### src/rtl/line_arb.sv
// line_arb: round-robin arbiter that serialises cache line fills and
// writebacks from NCH ports onto a single quad-SPI bus (one nibble per cycle).
module line_arb #(
  parameter int unsigned NCH         = 2,
  parameter int unsigned PA          = 22,
  parameter int unsigned LINE_LENGTH = 4,
  parameter int unsigned DUMMY       = 4
) (
  input  logic                                       clk,
  input  logic                                       reset,
  input  logic [NCH-1:0]                             req,
  input  logic [NCH-1:0]                             write,
  input  logic [NCH-1:0]                             mem,
  input  logic [NCH*(PA-$clog2(LINE_LENGTH))-1:0]    tag,
  input  logic [NCH*4-1:0]                           wdata,
  input  logic [3:0]                                 dread,
  output logic [NCH-1:0]                             grant,
  output logic [NCH-1:0]                             rstrobe,
  output logic [NCH-1:0]                             wnext,
  output logic [NCH-1:0]                             done,
  output logic                                       err,
  output logic [3:0]                                 uio_out,
  output logic [3:0]                                 uio_oe,
  output logic [1:0]                                 cs
);

  localparam int unsigned LB = $clog2(LINE_LENGTH);
  localparam int unsigned TW = PA - LB;
  localparam int unsigned PW = (NCH > 1) ? $clog2(NCH) : 1;
  localparam logic [15:0] DUMMY_LAST = 16'((DUMMY > 0) ? DUMMY - 1 : 0);
  localparam logic [15:0] DATA_LAST  = 16'(2 * LINE_LENGTH - 1);

  typedef enum logic [2:0] {
    ST_IDLE,
    ST_CMD,
    ST_ADDR,
    ST_DUMMY,
    ST_DATA,
    ST_DONE
  } state_t;

  state_t          state, state_nx;
  logic [15:0]     cnt, cnt_nx;
  logic [PW-1:0]   ptr;
  logic [PW-1:0]   win, idx, win_q;
  logic            found;
  logic [NCH-1:0]  win_oh;
  logic            reject;
  logic            arb_fire;
  logic [NCH-1:0]  grant_q;
  logic            mem_q;
  logic            write_q;
  logic [TW-1:0]   tag_q;
  logic            err_q;
  logic [NCH-1:0]  rej_done_q;
  logic [TW-1:0]   tag_arr   [NCH];
  logic [3:0]      wdata_arr [NCH];
  logic [PA-1:0]   line_addr;
  logic [23:0]     addr24;
  logic [23:0]     addr_sh;
  logic [7:0]      cmd_byte;
  logic [1:0]      cs_sel;

  // Read data is sampled by the granted channel directly off the bus.
  logic unused_dread;
  assign unused_dread = ^dread;

  // Split the packed per-channel buses into indexable arrays.
  always_comb begin
    for (int unsigned k = 0; k < NCH; k++) begin
      tag_arr[k]   = tag[k*TW +: TW];
      wdata_arr[k] = wdata[k*4 +: 4];
    end
  end

  // Round-robin search starting at ptr; first requesting channel wins.
  always_comb begin
    found = 1'b0;
    win   = '0;
    idx   = '0;
    for (int unsigned i = 0; i < NCH; i++) begin
      idx = PW'((32'(ptr) + i) % NCH);
      if (!found && req[idx]) begin
        found = 1'b1;
        win   = idx;
      end
    end
  end

  assign win_oh   = NCH'(1) << win;
  assign reject   = write[win] && !mem[win];
  // Arbitration pauses for the cycle carrying a rejection pulse so the
  // rejected channel can drop its request before being looked at again.
  assign arb_fire = (state == ST_IDLE) && found && !err_q;

  assign line_addr = {tag_q, {LB{1'b0}}};
  assign addr24    = 24'(line_addr);
  assign addr_sh   = addr24 << {cnt[2:0], 2'b00};
  assign cmd_byte  = write_q ? 8'h38 : 8'hEB;
  assign cs_sel    = mem_q ? 2'b01 : 2'b10;

  // State register, beat counter, round-robin pointer and latched request.
  always_ff @(posedge clk or negedge reset) begin
    if (!reset) begin
      state      <= ST_IDLE;
      cnt        <= '0;
      ptr        <= '0;
      win_q      <= '0;
      grant_q    <= '0;
      mem_q      <= 1'b0;
      write_q    <= 1'b0;
      tag_q      <= '0;
      err_q      <= 1'b0;
      rej_done_q <= '0;
    end else begin
      state      <= state_nx;
      cnt        <= cnt_nx;
      err_q      <= 1'b0;
      rej_done_q <= '0;
      if (arb_fire) begin
        ptr <= PW'((32'(win) + 1) % NCH);
        if (reject) begin
          err_q      <= 1'b1;
          rej_done_q <= win_oh;
        end else begin
          win_q   <= win;
          grant_q <= win_oh;
          mem_q   <= mem[win];
          write_q <= write[win];
          tag_q   <= tag_arr[win];
        end
      end
    end
  end

  // Next-state sequencing and bus/handshake outputs decoded from state.
  always_comb begin
    state_nx = state;
    cnt_nx   = cnt + 16'd1;
    grant    = '0;
    rstrobe  = '0;
    wnext    = '0;
    done     = rej_done_q;
    err      = err_q;
    cs       = 2'b11;
    uio_oe   = '0;
    uio_out  = '0;
    case (state)
      ST_IDLE: begin
        cnt_nx = '0;
        if (arb_fire && !reject) state_nx = ST_CMD;
      end
      ST_CMD: begin
        grant   = grant_q;
        cs      = cs_sel;
        uio_oe  = '1;
        uio_out = cnt[0] ? cmd_byte[3:0] : cmd_byte[7:4];
        if (cnt == 16'd1) begin
          state_nx = ST_ADDR;
          cnt_nx   = '0;
        end
      end
      ST_ADDR: begin
        grant   = grant_q;
        cs      = cs_sel;
        uio_oe  = '1;
        uio_out = addr_sh[23:20];
        if (cnt == 16'd5) begin
          state_nx = (write_q || DUMMY == 0) ? ST_DATA : ST_DUMMY;
          cnt_nx   = '0;
        end
      end
      ST_DUMMY: begin
        grant = grant_q;
        cs    = cs_sel;
        if (cnt == DUMMY_LAST) begin
          state_nx = ST_DATA;
          cnt_nx   = '0;
        end
      end
      ST_DATA: begin
        grant = grant_q;
        cs    = cs_sel;
        if (write_q) begin
          wnext   = grant_q;
          uio_oe  = '1;
          uio_out = wdata_arr[win_q];
        end else begin
          rstrobe = grant_q;
        end
        if (cnt == DATA_LAST) begin
          state_nx = ST_DONE;
          cnt_nx   = '0;
        end
      end
      ST_DONE: begin
        done     = grant_q;
        state_nx = ST_IDLE;
        cnt_nx   = '0;
      end
      default: begin
        state_nx = ST_IDLE;
        cnt_nx   = '0;
      end
    endcase
  end

endmodule

### config.mk
export PLATFORM = asap7
export DESIGN_NAME = line_arb
export DESIGN_NICKNAME = d
export VERILOG_FILES = /design/src/rtl/line_arb.sv
export SDC_FILE = /design/constraint.sdc
export NUM_CORES = 1
export LEC_CHECK = 0
export ABC_AREA = 1
export BUFFER_PORTS_ARGS = -buffer_cell BUFx2_ASAP7_75t_R
export CAP_MARGIN = 10
export CORE_ASPECT_RATIO = 2
export CORE_MARGIN = 0.75
export CORE_UTILIZATION = 57
export CORNER = BC
export CTS_BUF_LIST = BUFx2_ASAP7_75t_R
export CTS_CLUSTER_DIAMETER = 30
export DETAILED_ROUTE_END_ITERATION = 10
export GPL_TIMING_DRIVEN = 0
export PLACE_DENSITY = 0.81
export SYNTH_ARGS = -nofsm -noshare
export SYNTH_HDL_FRONTEND = slang
export SYNTH_SLANG_ARGS = --single-unit
export TNS_END_PERCENT = 20
### constraint.sdc
# times in ps, capacitances in fF
create_clock -name clk -period 244 [get_ports clk]
set_input_delay 24.4 -clock clk [delete_from_list [all_inputs] [get_ports clk]]
set_output_delay 24.4 -clock clk [all_outputs]
set_load 1 [all_outputs]
### asap7_excerpts/config.mk
# From asap7/config.mk (excerpt)
# A value set with ?= is a default, which the design's own settings replace.
export DONT_USE_CELLS          = *x1p*_ASAP7* *xp*_ASAP7*
export DONT_USE_CELLS          += SDF* ICG*
export PLACE_DENSITY ?= 0.60
export MIN_ROUTING_LAYER       ?= M2
export MIN_CLK_ROUTING_LAYER   ?= M4
export MAX_ROUTING_LAYER       ?= M7
### asap7_excerpts/tech.lef
# From asap7/lef/asap7_tech_1x_201209.lef (excerpt)
LAYER M2
  TYPE ROUTING ;
  DIRECTION HORIZONTAL ;
  WIDTH 0.018 ;
  PITCH 0.045 0.036 ;
END M2
LAYER M3
  TYPE ROUTING ;
  DIRECTION VERTICAL ;
  PITCH 0.036 ;
  WIDTH 0.018 ;
END M3
LAYER M4
  TYPE ROUTING ;
  DIRECTION HORIZONTAL ;
  PITCH 0.048 ;
  WIDTH 0.024 ;
END M4
LAYER M5
  TYPE ROUTING ;
  DIRECTION VERTICAL ;
  PITCH 0.048 ;
  WIDTH 0.024 ;
END M5
LAYER M6
  TYPE ROUTING ;
  DIRECTION HORIZONTAL ;
  PITCH 0.064 ;
  WIDTH 0.032 ;
END M6
LAYER M7
  TYPE ROUTING ;
  DIRECTION VERTICAL ;
  PITCH 0.064 ;
  WIDTH 0.032 ;
  TYPE ROUTING ;
  DIRECTION VERTICAL ;
END M7
# From asap7/lef/asap7sc7p5t_28_R_1x_220121a.lef (excerpt)
SITE asap7sc7p5t
  CLASS CORE ;
  SIZE 0.054 BY 0.270 ;
END asap7sc7p5t
### asap7_excerpts/setRC.tcl
# From asap7/setRC.tcl (excerpt)
# kohm/um and fF/um, for estimates until the routed wires are extracted.
set_layer_rc -layer M2 -resistance 4.62311E-02 -capacitance 1.84542E-01
set_layer_rc -layer M3 -resistance 3.63251E-02 -capacitance 1.53955E-01
set_layer_rc -layer M4 -resistance 2.03083E-02 -capacitance 1.89434E-01
set_layer_rc -layer M5 -resistance 1.93005E-02 -capacitance 1.71593E-01
set_layer_rc -layer M6 -resistance 1.18619E-02 -capacitance 1.76146E-01
set_layer_rc -layer M7 -resistance 1.25311E-02 -capacitance 1.47030E-01
set_wire_rc -signal -resistance 3.23151E-02 -capacitance 1.73323E-01
set_wire_rc -clock -resistance 5.13971E-02 -capacitance 1.44549E-01
### asap7_excerpts/cells.lib
/* An excerpt, not the whole library; the values are those that the flow read. Cells: for some kinds
   of gate, the type with the most instances after synthesis of the first run. Some cells of the
   worst setup path after layout of the first run are included. Delay tables are given for some arcs
   of that path, cut to the rows and columns near its slews and loads. Where several tables fit an
   arc's edges, the slowest sets its delay; tables that set no delay on this path are left out.
   Further tables are examples, with their first few index points only. All files have the units and
   conditions of the first. Other cells, attributes and tables are omitted. */
/* asap7/lib/NLDM/asap7sc7p5t_AO_RVT_FF_nldm_211120.lib.gz */
library (asap7sc7p5t_AO_RVT_FF_nldm_211120) {
  delay_model : table_lookup;
  capacitive_load_unit (1,ff);
  leakage_power_unit : "1pW";
  time_unit : "1ps";
  voltage_unit : "1V";
  nom_temperature : 0;
  nom_voltage : 0.77;
  operating_conditions (PVT_0P77V_0C) {
    process : 1;
    temperature : 0;
    voltage : 0.77;
  }
  lu_table_template (delay_template_7x7_x1) {
    variable_1 : input_net_transition;
    variable_2 : total_output_net_capacitance;
  }
  cell (AO21x1_ASAP7_75t_R) {
    area : 0.08748;
    leakage_power () {
      value : 82.0151;
    }
    pin (Y) {
      direction : output;
      function : "(A1 * A2) + (B)";
      max_capacitance : 46.08;
      timing () {
        related_pin : "B";
        timing_sense : positive_unate;
        timing_type : combinational;
        when : "(!A1 * A2)";
        cell_fall (delay_template_7x7_x1) {
          index_1 ("10, 20");
          index_2 ("0.72, 1.44, 2.88, 5.76");
          values ( \
            "16.1007, 18.2854, 22.0666, 28.9953", \
            "18.1893, 20.3957, 24.1997, 31.1317" \
          );
        }
      }
    }
    pin (A1) {
      direction : input;
      capacitance : 0.620008;
      rise_capacitance : 0.620008;
      fall_capacitance : 0.611597;
    }
    pin (A2) {
      direction : input;
      capacitance : 0.634173;
      rise_capacitance : 0.634173;
      fall_capacitance : 0.634001;
    }
    pin (B) {
      direction : input;
      capacitance : 0.634463;
      rise_capacitance : 0.626818;
      fall_capacitance : 0.634463;
    }
  }
}
/* asap7/lib/NLDM/asap7sc7p5t_INVBUF_RVT_FF_nldm_220122.lib.gz */
library (asap7sc7p5t_INVBUF_RVT_FF_nldm_211120) {
  lu_table_template (delay_template_7x7_x1) {
    variable_1 : input_net_transition;
    variable_2 : total_output_net_capacitance;
  }
  cell (BUFx2_ASAP7_75t_R) {
    area : 0.0729;
    pin (Y) {
      direction : output;
      function : "A";
      max_capacitance : 92.16;
      timing () {
        related_pin : "A";
        timing_sense : positive_unate;
        timing_type : combinational;
        cell_rise (delay_template_7x7_x1) {
          index_1 ("5, 10, 20");
          index_2 ("1.44, 2.88");
          values ( \
            "12.833, 15.1458", \
            "14.375, 16.6819", \
            "17.1077, 19.4002" \
          );
        }
      }
    }
    pin (A) {
      direction : input;
      capacitance : 0.577042;
      rise_capacitance : 0.577042;
      fall_capacitance : 0.576706;
    }
  }
  cell (INVx1_ASAP7_75t_R) {
    area : 0.04374;
    leakage_power () {
      value : 32.6162;
    }
    pin (Y) {
      direction : output;
      function : "!A";
      max_capacitance : 46.08;
    }
    pin (A) {
      direction : input;
      capacitance : 0.683716;
      rise_capacitance : 0.683678;
      fall_capacitance : 0.683716;
    }
  }
  cell (INVx4_ASAP7_75t_R) {
    area : 0.08748;
    pin (Y) {
      direction : output;
      function : "!A";
      max_capacitance : 184.32;
      timing () {
        related_pin : "A";
        timing_sense : negative_unate;
        timing_type : combinational;
        cell_rise (delay_template_7x7_x1) {
          index_1 ("10, 20");
          index_2 ("2.88, 5.76, 11.52, 23.04");
          values ( \
            "6.37304, 8.66203, 12.5825, 20.2706", \
            "8.36715, 11.3592, 15.9754, 23.7326" \
          );
        }
      }
    }
    pin (A) {
      direction : input;
      capacitance : 2.5933;
      rise_capacitance : 2.5933;
      fall_capacitance : 2.58961;
    }
  }
}
/* asap7/lib/NLDM/asap7sc7p5t_SIMPLE_RVT_FF_nldm_211120.lib.gz */
library (asap7sc7p5t_SIMPLE_RVT_FF_nldm_250407) {
  lu_table_template (delay_template_7x7) {
    variable_1 : input_net_transition;
    variable_2 : total_output_net_capacitance;
  }
  power_lut_template (power_template_7x7) {
    variable_1 : input_transition_time;
    variable_2 : total_output_net_capacitance;
  }
  cell (AND2x2_ASAP7_75t_R) {
    area : 0.08748;
    pin (Y) {
      direction : output;
      function : "(A * B)";
      max_capacitance : 92.16;
      timing () {
        related_pin : "A";
        timing_sense : positive_unate;
        timing_type : combinational;
        cell_fall (delay_template_7x7) {
          index_1 ("5, 10");
          index_2 ("1.44, 2.88");
          values ( \
            "14.7889, 17.0451", \
            "16.4898, 18.7461" \
          );
        }
      }
    }
    pin (A) {
      direction : input;
      capacitance : 0.565527;
      rise_capacitance : 0.565527;
      fall_capacitance : 0.554236;
    }
    pin (B) {
      direction : input;
      capacitance : 0.577011;
      rise_capacitance : 0.576139;
      fall_capacitance : 0.577011;
    }
  }
  cell (NAND2x1_ASAP7_75t_R) {
    area : 0.08748;
    cell_leakage_power : 73.0228;
    leakage_power () {
      value : 73.0228;
    }
    pin (Y) {
      direction : output;
      function : "(!A) + (!B)";
      max_capacitance : 46.08;
      internal_power () {
        related_pin : "B";
        rise_power (power_template_7x7) {
          index_1 ("5, 10, 20");
          index_2 ("0.72, 1.44, 2.88");
          values ( \
            "0.258992, 0.283162, 0.305277", \
            "0.236216, 0.257186, 0.281577", \
            "0.228164, 0.240709, 0.257539" \
          );
        }
      }
    }
    pin (A) {
      direction : input;
      capacitance : 1.07898;
      rise_capacitance : 1.07898;
      fall_capacitance : 1.04531;
    }
    pin (B) {
      direction : input;
      capacitance : 1.08055;
      rise_capacitance : 1.07894;
      fall_capacitance : 1.08055;
    }
  }
  cell (NAND3x2_ASAP7_75t_R) {
    area : 0.2916;
    pin (Y) {
      direction : output;
      function : "(!A) + (!B) + (!C)";
      max_capacitance : 92.16;
      timing () {
        related_pin : "A";
        timing_sense : negative_unate;
        timing_type : combinational;
        cell_fall (delay_template_7x7) {
          index_1 ("5, 10, 20");
          index_2 ("1.44, 2.88, 5.76");
          values ( \
            "5.60732, 7.12977, 10.0767", \
            "6.76008, 8.531, 11.4943", \
            "8.09697, 10.3867, 14.1111" \
          );
        }
      }
    }
    pin (A) {
      direction : input;
      capacitance : 2.8911;
      rise_capacitance : 2.88096;
      fall_capacitance : 2.8911;
    }
    pin (B) {
      direction : input;
      capacitance : 2.82094;
      rise_capacitance : 2.82094;
      fall_capacitance : 2.73117;
    }
    pin (C) {
      direction : input;
      capacitance : 2.6173;
      rise_capacitance : 2.6173;
      fall_capacitance : 2.52003;
    }
  }
}
/* asap7/lib/NLDM/asap7sc7p5t_SEQ_RVT_FF_nldm_220123.lib */
library (asap7sc7p5t_SEQ_RVT_FF_nldm_220123) {
  lu_table_template (delay_template_7x7) {
    variable_1 : input_net_transition;
    variable_2 : total_output_net_capacitance;
  }
  power_lut_template (passive_power_template_7x1) {
    variable_1 : input_transition_time;
  }
  cell (DFFASRHQNx1_ASAP7_75t_R) {
    area : 0.37908;
    leakage_power () {
      value : 190.671;
    }
    pin (QN) {
      direction : output;
      function : "IQN";
      max_capacitance : 46.08;
      timing () {
        related_pin : "CLK";
        timing_sense : non_unate;
        timing_type : rising_edge;
        cell_fall (delay_template_7x7) {
          index_1 ("20, 40, 80");
          index_2 ("1.44, 2.88");
          values ( \
            "44.7739, 51.0991", \
            "48.9207, 55.2367", \
            "54.4289, 60.7485" \
          );
        }
      }
    }
    pin (CLK) {
      direction : input;
      capacitance : 0.503152;
      rise_capacitance : 0.503152;
      fall_capacitance : 0.502958;
      internal_power () {
        when : "(!D * !RESETN * !SETN * !QN)";
        rise_power (passive_power_template_7x1) {
          index_1 ("5, 10, 20");
          values ( \
            "0.3345, 0.32966, 0.324972" \
          );
        }
      }
    }
    pin (D) {
      direction : input;
      capacitance : 0.623429;
      rise_capacitance : 0.623429;
      fall_capacitance : 0.620511;
    }
    pin (RESETN) {
      direction : input;
      capacitance : 0.802909;
      rise_capacitance : 0.802909;
      fall_capacitance : 0.800303;
    }
    pin (SETN) {
      direction : input;
      capacitance : 1.16446;
      rise_capacitance : 1.16211;
      fall_capacitance : 1.16446;
    }
    ff (IQN,IQNN) {
      clear : "!SETN";
      clocked_on : "CLK";
      next_state : "!D";
      preset : "!RESETN";
    }
  }
}
The excerpt's cells in the synthesized netlist of the first run.
Cells by type: NAND2x1 (number 66, area 5.774 um^2); DFFASRHQNx1 (number 47, area 17.817 um^2); AO21x1 (number 37, area 3.237 um^2); INVx1 (number 31, area 1.356 um^2); BUFx2 (number 12, area 0.875 um^2); AND2x2 (number 10, area 0.875 um^2); INVx4 (number 3, area 0.262 um^2); NAND3x2 (number 1, area 0.292 um^2); types not in the excerpt (28) (number 167, area 19.333 um^2); total (number 374, area 49.820 um^2).

Worst setup path after layout of the first run, arc by arc. Extracted parasitics: loads include the wires, and delays are computed at the effective capacitance, not at the whole load.

Kind: reg-to-output. Launch clock arrival: 41.5 ps.

Arc by arc: DFFASRHQNx1 (timing arc CLK->QN, transitions rise->fall, input wire delay 0.0 ps, input slew 30.9 ps, fanout 2, load 1.58 fF, arc delay 47.6 ps); BUFx3 (timing arc A->Y, transitions fall->fall, input wire delay 0.1 ps, input slew 20.0 ps, fanout 5, load 7.78 fF, arc delay 22.6 ps); INVx4 (timing arc A->Y, transitions fall->rise, input wire delay 0.3 ps, input slew 17.0 ps, fanout 4, load 6.69 fF, arc delay 11.0 ps); NAND3x2 (timing arc A->Y, transitions rise->fall, input wire delay 0.7 ps, input slew 14.9 ps, fanout 5, load 5.62 fF, arc delay 12.4 ps); AO21x1 (timing arc B->Y, transitions fall->fall, input wire delay 0.6 ps, input slew 19.2 ps, fanout 2, load 1.82 fF, arc delay 21.2 ps); AO21x1 (timing arc B->Y, transitions fall->fall, input wire delay 0.1 ps, input slew 13.3 ps, fanout 1, load 0.62 fF, arc delay 16.5 ps); AND2x2 (timing arc A->Y, transitions fall->fall, input wire delay 0.0 ps, input slew 7.4 ps, fanout 1, load 1.28 fF, arc delay 15.3 ps); NAND2x1 (timing arc A->Y, transitions fall->rise, input wire delay 0.1 ps, input slew 6.9 ps, fanout 1, load 0.89 fF, arc delay 8.8 ps); BUFx2 (timing arc A->Y, transitions rise->rise, input wire delay 0.1 ps, input slew 10.5 ps, fanout 1, load 1.11 fF, arc delay 13.9 ps).

Arrival time: 213.0 ps. Data required time: 219.6 ps. Slack: 6.6 ps.

==> results of run 1 <==
## cell usage after synthesis, drive strengths merged, types with 2 or more instances
cell and number:
NAND3 10, AND2 12, BUF 20, DFFASRHQN 47, AO21 37, OR5 2
NAND2 72, OAI21 15, OA21 24, AOI211 2, OR4 3, INV 36
AOI21 8, AND3 38, OA22 2, NOR2 34, OA211 3, OR2 3
## stage by stage
stage	instance area, um^2	TNS, ps
after global routing	61.7	-5.14
after CTS	61.3	0
after global placement	60.0	0
after detailed placement	60.0	0
final	61.7	0
after floorplan	51.8	0
## metal layers
layer	wire length, um	up-vias	part of all wire [%]
M1	-	1451	-
M7	0	-	0
M4	49	44	5.1
M5	48	0	5.0
M2	272	1939	28
M3	594	157	62
M6	0	0	0
## cells by family (layout without fill, tap and decap cells)
logic type	after synthesis	count (layout)	synth area share, %
AND/OR/NAND/NOR	175	175	36.6
AO/OA/AOI/OAI	93	93	19.4
flip-flops	47	47	35.8
XOR/XNOR	2	2	0.644
buffers and inverters	56	147	7.49
other	1	47	0.0878
## worst paths after layout
check,end,slack (ps),cells after the start
setup / recovery,uio_out[0],7,8
setup reg to reg,cnt[5],23,9
hold reg to reg,cnt[12],44,1
max in group asynchronous,tag_q[5],205,1
hold / removal,cnt[14],7,1
min in group clk,tag_q[9],7,3
## state kept, by name, indices dropped and copies added (netlist names)
| signal | cells |
|---|---|
| win_q | 1 |
| err | 1 |
| write_q | 1 |
| grant_q | 1 |
| state | 3 |
| cnt | 16 |
| rej_done_q | 2 |
| mem_q | 1 |
| ptr | 1 |
| tag_q | 20 |
## critical path, delay by kind of cell (launching register included)
kind	cells	cell delay (ps)
buffers and inverters	3	48
AO/OA/AOI/OAI	2	38
flip-flops	1	48
AND/OR/NAND/NOR	3	36
## repair_timing
action,4_1_cts,5_1_grt
setup endpoints to repair,10,4
gates resized for setup,4,4
pin swaps,3,1
hold buffers,0,0
setup buffers,6,4
## where the power goes
group	internal, W	switching (W)	leakage, nW
clock network	0.0000375	0.0000955	0.359
logic	0.000529	0.000602	27.0
registers	0.000389	0.0000782	5.29
## area by class of cell
class	count	area share, %
timing repair buffer	83	10.0
inverter	36	2.95
buffer	20	3.24
clock buffer	6	0.709
tap	96	4.54
tie	47	3.33
multi-input combinational	270	46.1
sequential	47	28.9
clock inverter	2	0.236
==> flow_metrics.tcl, run 1 <==
set metrics [dict create \
    status "finished, final reports clean" \
    dieArea_um2 119 \
    cp_slowest_cell "DFFASRHQNx1" \
    min_path_type "primary input to asynchronous set/reset pin" \
    clk_latency_ps 42 \
    io_pins 79 \
    path_cells "BUFx3 > INVx4 > NAND3x2 > AO21x1 > AO21x1 > AND2x2 > NAND2x1 > BUFx2" \
    synthCells 374 \
    start_kind "register" \
    drt_iter0_drc 49 \
    synth_area_leaders "DFFASRHQNx1 36%, NAND2x1 12%, AO21x1 6.5%" \
    fin_crit_sh_pct 97.3 \
    grt_pass1_vias 3820 \
    vias 3591 \
    wl_per_cell_um 1.59 \
    dpl.hpwl_um 816 \
    tightest_slew_ps 153 \
    antennaDiodeCount 0 \
    power_density_nw_per_um2 28100 \
    maxSlewHeadroom_pct 52.3 \
    yosysWarnings 1 \
    num_rows 48 \
    core-area_um2 85.4 \
    cap_violations 0 \
    drc 0 \
    cp.arrival_ps 213 \
    path_common_cell "AO21x1" \
    area_growth_pct 23.8 \
    crit_start "state[0]" \
    register_area_um2 17.8 \
    yosysTopAreaCellShare_pct 35.8 \
    ys_seq_elements 47 \
    drt-vias-per-instance 5.92 \
    ys_types 36 \
    syn-cell-area_um2 49.8 \
    timing.final.ws_setup_ps 6.56 \
    grt_overflow_total 0 \
    htree_num_levels 2 \
    grt_use_m3_pct 27.9 \
    cts_buffers 5 \
    yosys.area.top_type "DFFASRHQNx1" \
    finClkSkew_ps 4.00 \
    drive_gt1_share_pct 37.0 \
    layout.cells.non_filler 607 \
    root_buffer "BUFx2" \
    criticalPathCategory "register to output port" \
    hold_viol 0 \
    dp.cells 589 \
    worstSetupEndpointType "output port" \
    portBuffers 73 \
    die_w_um 8.11 \
    start_util_pct 58.4 \
    gp_congestion 0.589 \
    clkTransAtPathRegs_ps 31 \
    power_w 0.00173 \
    min_period_ps 237 \
    die_h_um 14.7 \
    cp_slowest_stage_delay_ps 48 \
    multiInputGateArea_um2 28.4 \
    ir_drop_uv 6750 \
    clock_sinks 47 \
    final_common_cell "BUFx2" \
    fin_util_pct 72.3 \
    cp_max_fo 5 \
    timing.hold.ws_ps 6.91 \
    grtUsagem4_pct 1.83 \
    leakagePower_nw 32.6 \
    fmax_mhz 4210 \
    grt_first_pass_wirelength_um 1600 \
    reg2reg_from "state[1]" \
    cp.required_ps 220 \
    drtPass1Iterations 4 \
    pre_cts_ws_ps 11.7 \
    grtUsagem2_pct 15.6 \
    ant_nets 0 \
    grt_max_degree 48 \
    clk_path_buf_depth 2 \
    rsz0062_at_grt "yes" \
    yosysSeqAreaShare_pct 35.8 \
    synthArstFlopShare_pct 100 \
    drv_slew 0 \
    grt.total_usage_pct 10.4 \
    cts_tree "done" \
    setup_violations 0 \
    nFillCells 496 \
    layout_common_cells "90 x BUFx2, 65 x NAND2x1, 47 x DFFASRHQNx1, 47 x TIEHIx1, 37 x AO21x1" \
    drt-total-wl_um 965 \
    avgSynthCellArea_um2 0.133 \
    ys.flop_type "DFFASRHQNx1" \
    nets 570 \
    top_usage_layer "M3" \
]
Power figures use the tool's default switching activity.
==> run 2, diff against run 1 <==
Settings changed: ABC_AREA 1 to default, CORE_MARGIN 0.75 to 1, PLACE_DENSITY 0.81 to 0.82.
==> run 2 against run 1 <==
  * The run now ends with negative setup slack unresolved
  * Worst hold slack got worse by 6.8 ps
  * Sequential cell count did not move
  * Worst setup slack got worse by 19 ps
  * First-iteration DRC count fell by 8.2%
  * Cell count fell by 8.4%
  * Wire length fell by 7.3%
  * Largest power group unchanged
==> flow_metrics.tcl, run 2 <==
set metrics [dict create \
    status "finished with violations" \
    violations "negative setup slack" \
    nFillCells 451 \
    m3_length_um 523 \
    drt-total-wl_um 895 \
    grt_pass1_vias 3458 \
    max_flop_register "tag_q" \
    leakagePower_nw 29.8 \
    register_area_um2 17.8 \
    drtPass1Iterations 4 \
    drc 0 \
    ys_types 33 \
    vias 3363 \
    die_h_um 14.5 \
    drive_gt1_share_pct 40.6 \
    dr_wl_m4_um 68 \
    yosys.area.top_type "DFFASRHQNx1" \
    start_kind "register" \
    num_rows 45 \
    largest_register_ffs 20 \
    path_delay_family "compound AO/OA/AOI/OAI gates" \
    wl_per_cell_um 1.61 \
    power_density_nw_per_um2 27800 \
    cp.required_ps 220 \
    cp_slowest_cell "DFFASRHQNx1" \
    holdBufCountCts 0 \
    cp.arrival_ps 232 \
    yosysTopAreaCellShare_pct 40.1 \
    path_cells "BUFx6f > BUFx6f > NAND2x1 > OA211x2 > OR3x1 > OA211x2 > AO221x1 > BUFx3" \
    syn-cell-area_um2 44.5 \
    avgSynthCellArea_um2 0.133 \
    ys_seq_elements 47 \
    cp_slowest_stage_delay_ps 47 \
    start_util_pct 58.9 \
    cts_buffers 5 \
    area_growth_pct 26.2 \
    synthArstFlopShare_pct 100 \
    cts_tree "done" \
    reg_top3 "tag_q: 20 flops, cnt: 16 flops, state: 3 flops" \
    fmax_mhz 3900 \
    grt_max_degree 48 \
    path_buf_inv 3 \
    synth_common_cells "47 x DFFASRHQNx1, 42 x AND3x1, 39 x AO21x1, 38 x NAND2x1, 29 x OA21x2" \
    setup_violations 5 \
    antennaDiodeCount 0 \
    fin_crit_sh_pct 105 \
    cap_violations 0 \
    yosysSeqAreaShare_pct 40.1 \
    dieArea_um2 119 \
    nets 525 \
    core-area_um2 75.5 \
    htree_num_levels 2 \
    worstSetupEndpointType "output port" \
    clock_sinks 47 \
    timing.hold.ws_ps 0.156 \
    rsz0062_at_grt "yes" \
    final_common_cell "BUFx2" \
    portBuffers 73 \
    drt_iter0_drc 45 \
    die_w_um 8.25 \
    gp_congestion 0.534 \
    highest_layer "M5" \
    drv_slew 0 \
    cp_max_fo 6 \
    tightest_slew_ps 167 \
    clk_latency_ps 42 \
    hold_viol 0 \
    yosysWarnings 1 \
    drt-vias-per-instance 6.05 \
    layout_common_cells "90 x BUFx2, 47 x DFFASRHQNx1, 47 x TIEHIx1" \
    maxSlewHeadroom_pct 48.0 \
    ys.flop_type "DFFASRHQNx1" \
    min_path_type "primary input to asynchronous set/reset pin" \
    min_period_ps 257 \
    criticalPathCategory "register to output port" \
    clk_path_buf_depth 2 \
    wl_m2_um 256 \
    synthCells 334 \
    ir_drop_uv 5830 \
    dpl.hpwl_um 738 \
    synth_area_leaders "DFFASRHQNx1 40%, AND3x1 8.3%, AO21x1 7.7%" \
    timing.final.ws_setup_ps -12.7 \
    io_pins 79 \
    multiInputGateArea_um2 24.1 \
    grt_first_pass_wirelength_um 1490 \
    clkTransAtPathRegs_ps 32 \
    pre_cts_ws_ps 9.84 \
    root_buffer "BUFx2" \
    grt_overflow_total 0 \
    finClkSkew_ps 4.30 \
    grt.total_usage_pct 9.75 \
    synth_most_common_cell "DFFASRHQNx1" \
    ant_nets 0 \
]
-- run 2: path summary, 6_finish.rpt --
path / startpoint / depth (start not counted) / slack, ps / end
setup reg to reg: cnt[1] / 7 / -6 / cnt[12]
hold reg to reg: tag_q[11] / 2 / 50 / tag_q[11]
setup / recovery: cnt[1] / 8 / -13 / uio_out[3]
max in group asynchronous: reset / 1 / 200 / cnt[11]
hold / removal: reset / 1 / 0.2 / mem_q
min in group clk: tag[14] / 3 / 6 / tag_q[14]
-- run 2: cell type report --
| type | count | share of cell area [%] |
|---|---|---|
| Clock buffer | 5 | 0.650 |
| Multi-Input combinational cell | 245 | 43.0 |
| Tie cell | 47 | 3.66 |
| Inverter | 18 | 1.43 |
| Tap cell | 90 | 4.68 |
| Timing Repair Buffer | 78 | 10.4 |
| Clock inverter | 3 | 0.390 |
| Sequential cell | 47 | 31.7 |
| Buffer | 23 | 3.98 |
-- run 2: kinds of logic (layout without fill, tap and decap cells) --
kind of cell / after synthesis / in the layout / synth area share, %
AND/OR/NAND/NOR: 144 / 144 / 29.1
AO/OA/AOI/OAI: 95 / 95 / 22.6
flip-flops: 47 / 47 / 40.1
buffers and inverters: 41 / 127 / 5.97
XOR/XNOR: 6 / 6 / 2.16
other: 1 / 47 / 0.0984
-- run 2: repair_timing --
action | 4_1_cts | 5_1_grt
setup buffers | 2 | 3
pin swaps | 1 | 0
resized for setup | 9 | 9
endpoints found under the setup margin | 8 | 10
-- run 2: where the power goes --
part / leakage, nW / switching, W / internal, W
clock network: 0.364 / 0.0000966 / 0.0000347
logic: 24.1 / 0.000451 / 0.000514
registers: 5.29 / 0.0000791 / 0.000386
-- run 2: metal layers --
metal  track usage [%]  vias up
M1                   -     1372
M2                15.8     1790
M6                   0        0
M4                2.91       44
M5                4.18        0
M3                23.8      157
M7                   0        -
-- run 2: through the flow --
| step | utilization (%) | TNS [ps] | cells | total power [W] | instance area [um^2] |
|---|---|---|---|---|---|
| floorplan | - | 0 | 380 | 0.00122 | 46.5 |
| global placement | 72.1 | 0 | 543 | 0.00138 | 54.4 |
| detailed placement | 72.1 | 0 | 543 | 0.00139 | 54.4 |
| CTS | 73.6 | -42.0 | 553 | 0.00154 | 55.5 |
| global route | 74.4 | -82.9 | 556 | 0.00162 | 56.1 |
| finish | 74.4 | -41.7 | 556 | 0.00156 | 56.1 |
==> run 3, diff against run 2 <==
==> constraint.sdc (replaced) <==
# times in ps, capacitances in fF
create_clock -name clk -period 244 [get_ports clk]
set_input_delay 12.2 -clock clk [delete_from_list [all_inputs] [get_ports clk]]
set_output_delay 12.2 -clock clk [all_outputs]
set_load 0.5 [all_outputs]
==> run 3 against run 2 <==
  * Core utilization is 2.0 points higher
  * The run still ends with negative setup slack unresolved
  * Via count is 3.9% higher
  * Largest power group unchanged
  * Die area is the same
  * Worst setup slack improved by 12 ps
  * Worst hold slack improved by 0.077 ps
  * Highest routed layer unchanged
  * Sequential power about the same
  * Global-route usage grew 0.31 points
  * Clock skew decreased by 0.18 ps
  * Cell area increased by 2.7%
  * Wire length grew 3.6%
  * Register-to-register slack gained 10 ps
==> flow_metrics.tcl, run 3 (synthesis results as in run 2) <==
set metrics [dict create \
    stdcell_area_um2 57.6 \
    root_buffer "BUFx2" \
    nets 550 \
    grt_pass1_vias 3591 \
    min_path_type "primary input to asynchronous set/reset pin" \
    fmax_mhz 4090 \
    ant_nets 0 \
    clock_sinks 47 \
    dp.cells 543 \
    die_h_um 14.5 \
    layout_common_cells "119 x BUFx2, 47 x DFFASRHQNx1, 47 x TIEHIx1" \
    layout.cells.non_filler 581 \
    wl_per_cell_um 1.60 \
    rsz0062_at_grt "yes" \
    reg2reg_from "cnt[0]" \
    timing.rr.end "cnt[12]" \
    drv_slew 0 \
    clk_path_buf_depth 2 \
    criticalPathCategory "register to output port" \
    clkTransAtPathRegs_ps 32 \
    path_delay_family "compound AO/OA/AOI/OAI gates" \
    antennaDiodeCount 0 \
    cp_slowest_cell "DFFASRHQNx1" \
    wl_m2_um 260 \
    area_growth_pct 29.6 \
    worstSetupEndpointType "output port" \
    cp.arrival_ps 232 \
    r2r_slack_ps 4 \
    largest_register_ffs 20 \
    reg_top3 "tag_q: 20 flops, cnt: 16 flops, state: 3 flops" \
    io_pins 79 \
    start_util_pct 58.9 \
    reg2regPathDepth 6 \
    cts_tree "done" \
    htree_num_levels 2 \
    cts_buffers 5 \
    setup_tns_ps -0.491 \
    ir_drop_uv 5940 \
    timing.hold.ws_ps 0.233 \
    cp_max_fo 7 \
    die_w_um 8.25 \
    num_rows 45 \
    m3_length_um 546 \
    cp.required_ps 232 \
    cp_slowest_stage_delay_ps 47 \
    path_buf_inv 3 \
    vias 3493 \
    clk_latency_ps 42 \
    dieArea_um2 119 \
    power_density_nw_per_um2 26700 \
    grt_max_degree 48 \
    maxSlewHeadroom_pct 48.9 \
    grt_overflow_total 0 \
    drt-vias-per-instance 6.01 \
    finClkSkew_ps 4.12 \
    gp_congestion 0.534 \
    pre_cts_ws_ps 9.84 \
    drive_gt1_share_pct 43.2 \
    dr_wl_m4_um 71 \
    max_flop_register "tag_q" \
    grt_first_pass_wirelength_um 1540 \
    drc 0 \
    drt_iter0_drc 46 \
    path_cells "BUFx6f > BUFx6f > NAND2x1 > OA211x2 > OR3x1 > OA211x2 > AO221x1 > BUFx3" \
    status "finished with violations" \
    fin_crit_sh_pct 100 \
    portBuffers 73 \
    leakagePower_nw 30.5 \
    grt.total_usage_pct 10.1 \
    hold_viol 0 \
    violations "negative setup slack" \
    drt-total-wl_um 927 \
    placed_area_um2 54.4 \
    timing.final.ws_setup_ps -0.491 \
    dpl.hpwl_um 738 \
    min_period_ps 244 \
    setup_violations 1 \
    start_kind "register" \
    tightest_slew_ps 163 \
    core-area_um2 75.5 \
    drtPass1Iterations 5 \
    cap_violations 0 \
    final_common_cell "BUFx2" \
]
==> run 3: metal layers <==
metal	up-vias	part of all wire, %	global-route usage [%]
M1	1422	-	-
M2	1852	28	16.1
M3	174	59	24.9
M4	45	7.7	2.84
M5	0	5.1	4.32
M6	0	0	0
M7	-	0	0
==> run 3: cell type report <==
cell class	count	area [um^2]
clock inverters	3	0.219
plain buffers	23	2.10
clock buffers	5	0.365
flip-flops and latches	47	17.8
well taps	90	2.62
fillers	436	17.8
inverters	18	0.802
tie cells	47	2.06
repair buffers	103	7.64
multi-input cells	245	24.0
==> run 3: power by group <==
group	total, W	leakage, nW	internal [W]	switching, W
sequential	0.000464	5.29	0.000386	0.0000782
clock	0.000131	0.364	0.0000346	0.0000960
combinational	0.000947	24.8	0.000507	0.000439
==> run 3: how the worst max path moves through the flow <==
stage,from,to,depth (start not counted)
global placement,cnt[3],cnt[12],5
detailed placement,cnt[3],cnt[12],5
CTS,cnt[1],uio_out[3],8
finish,cnt[1],uio_out[3],8
global route,cnt[1],uio_out[3],8
floorplan,cnt[1],cnt[12],6
==> run 3: what timing repair did <==
item                                    CTS  global route
resized for setup                         5             4
pin swaps                                 0             1
hold buffers                             25             1
endpoints found under the setup margin    6             7
endpoints found under the hold margin    57             1
setup buffers                             2             2
==> run 3: per-stage QoR <==
stage | utilization, % | power, W
2_1_floorplan | - | 0.00121
3_3_place_gp | 72.1 | 0.00137
3_5_place_dp | 72.1 | 0.00138
4_1_cts | 75.8 | 0.00152
5_1_grt | 76.4 | 0.00160
6_report | 76.4 | 0.00154
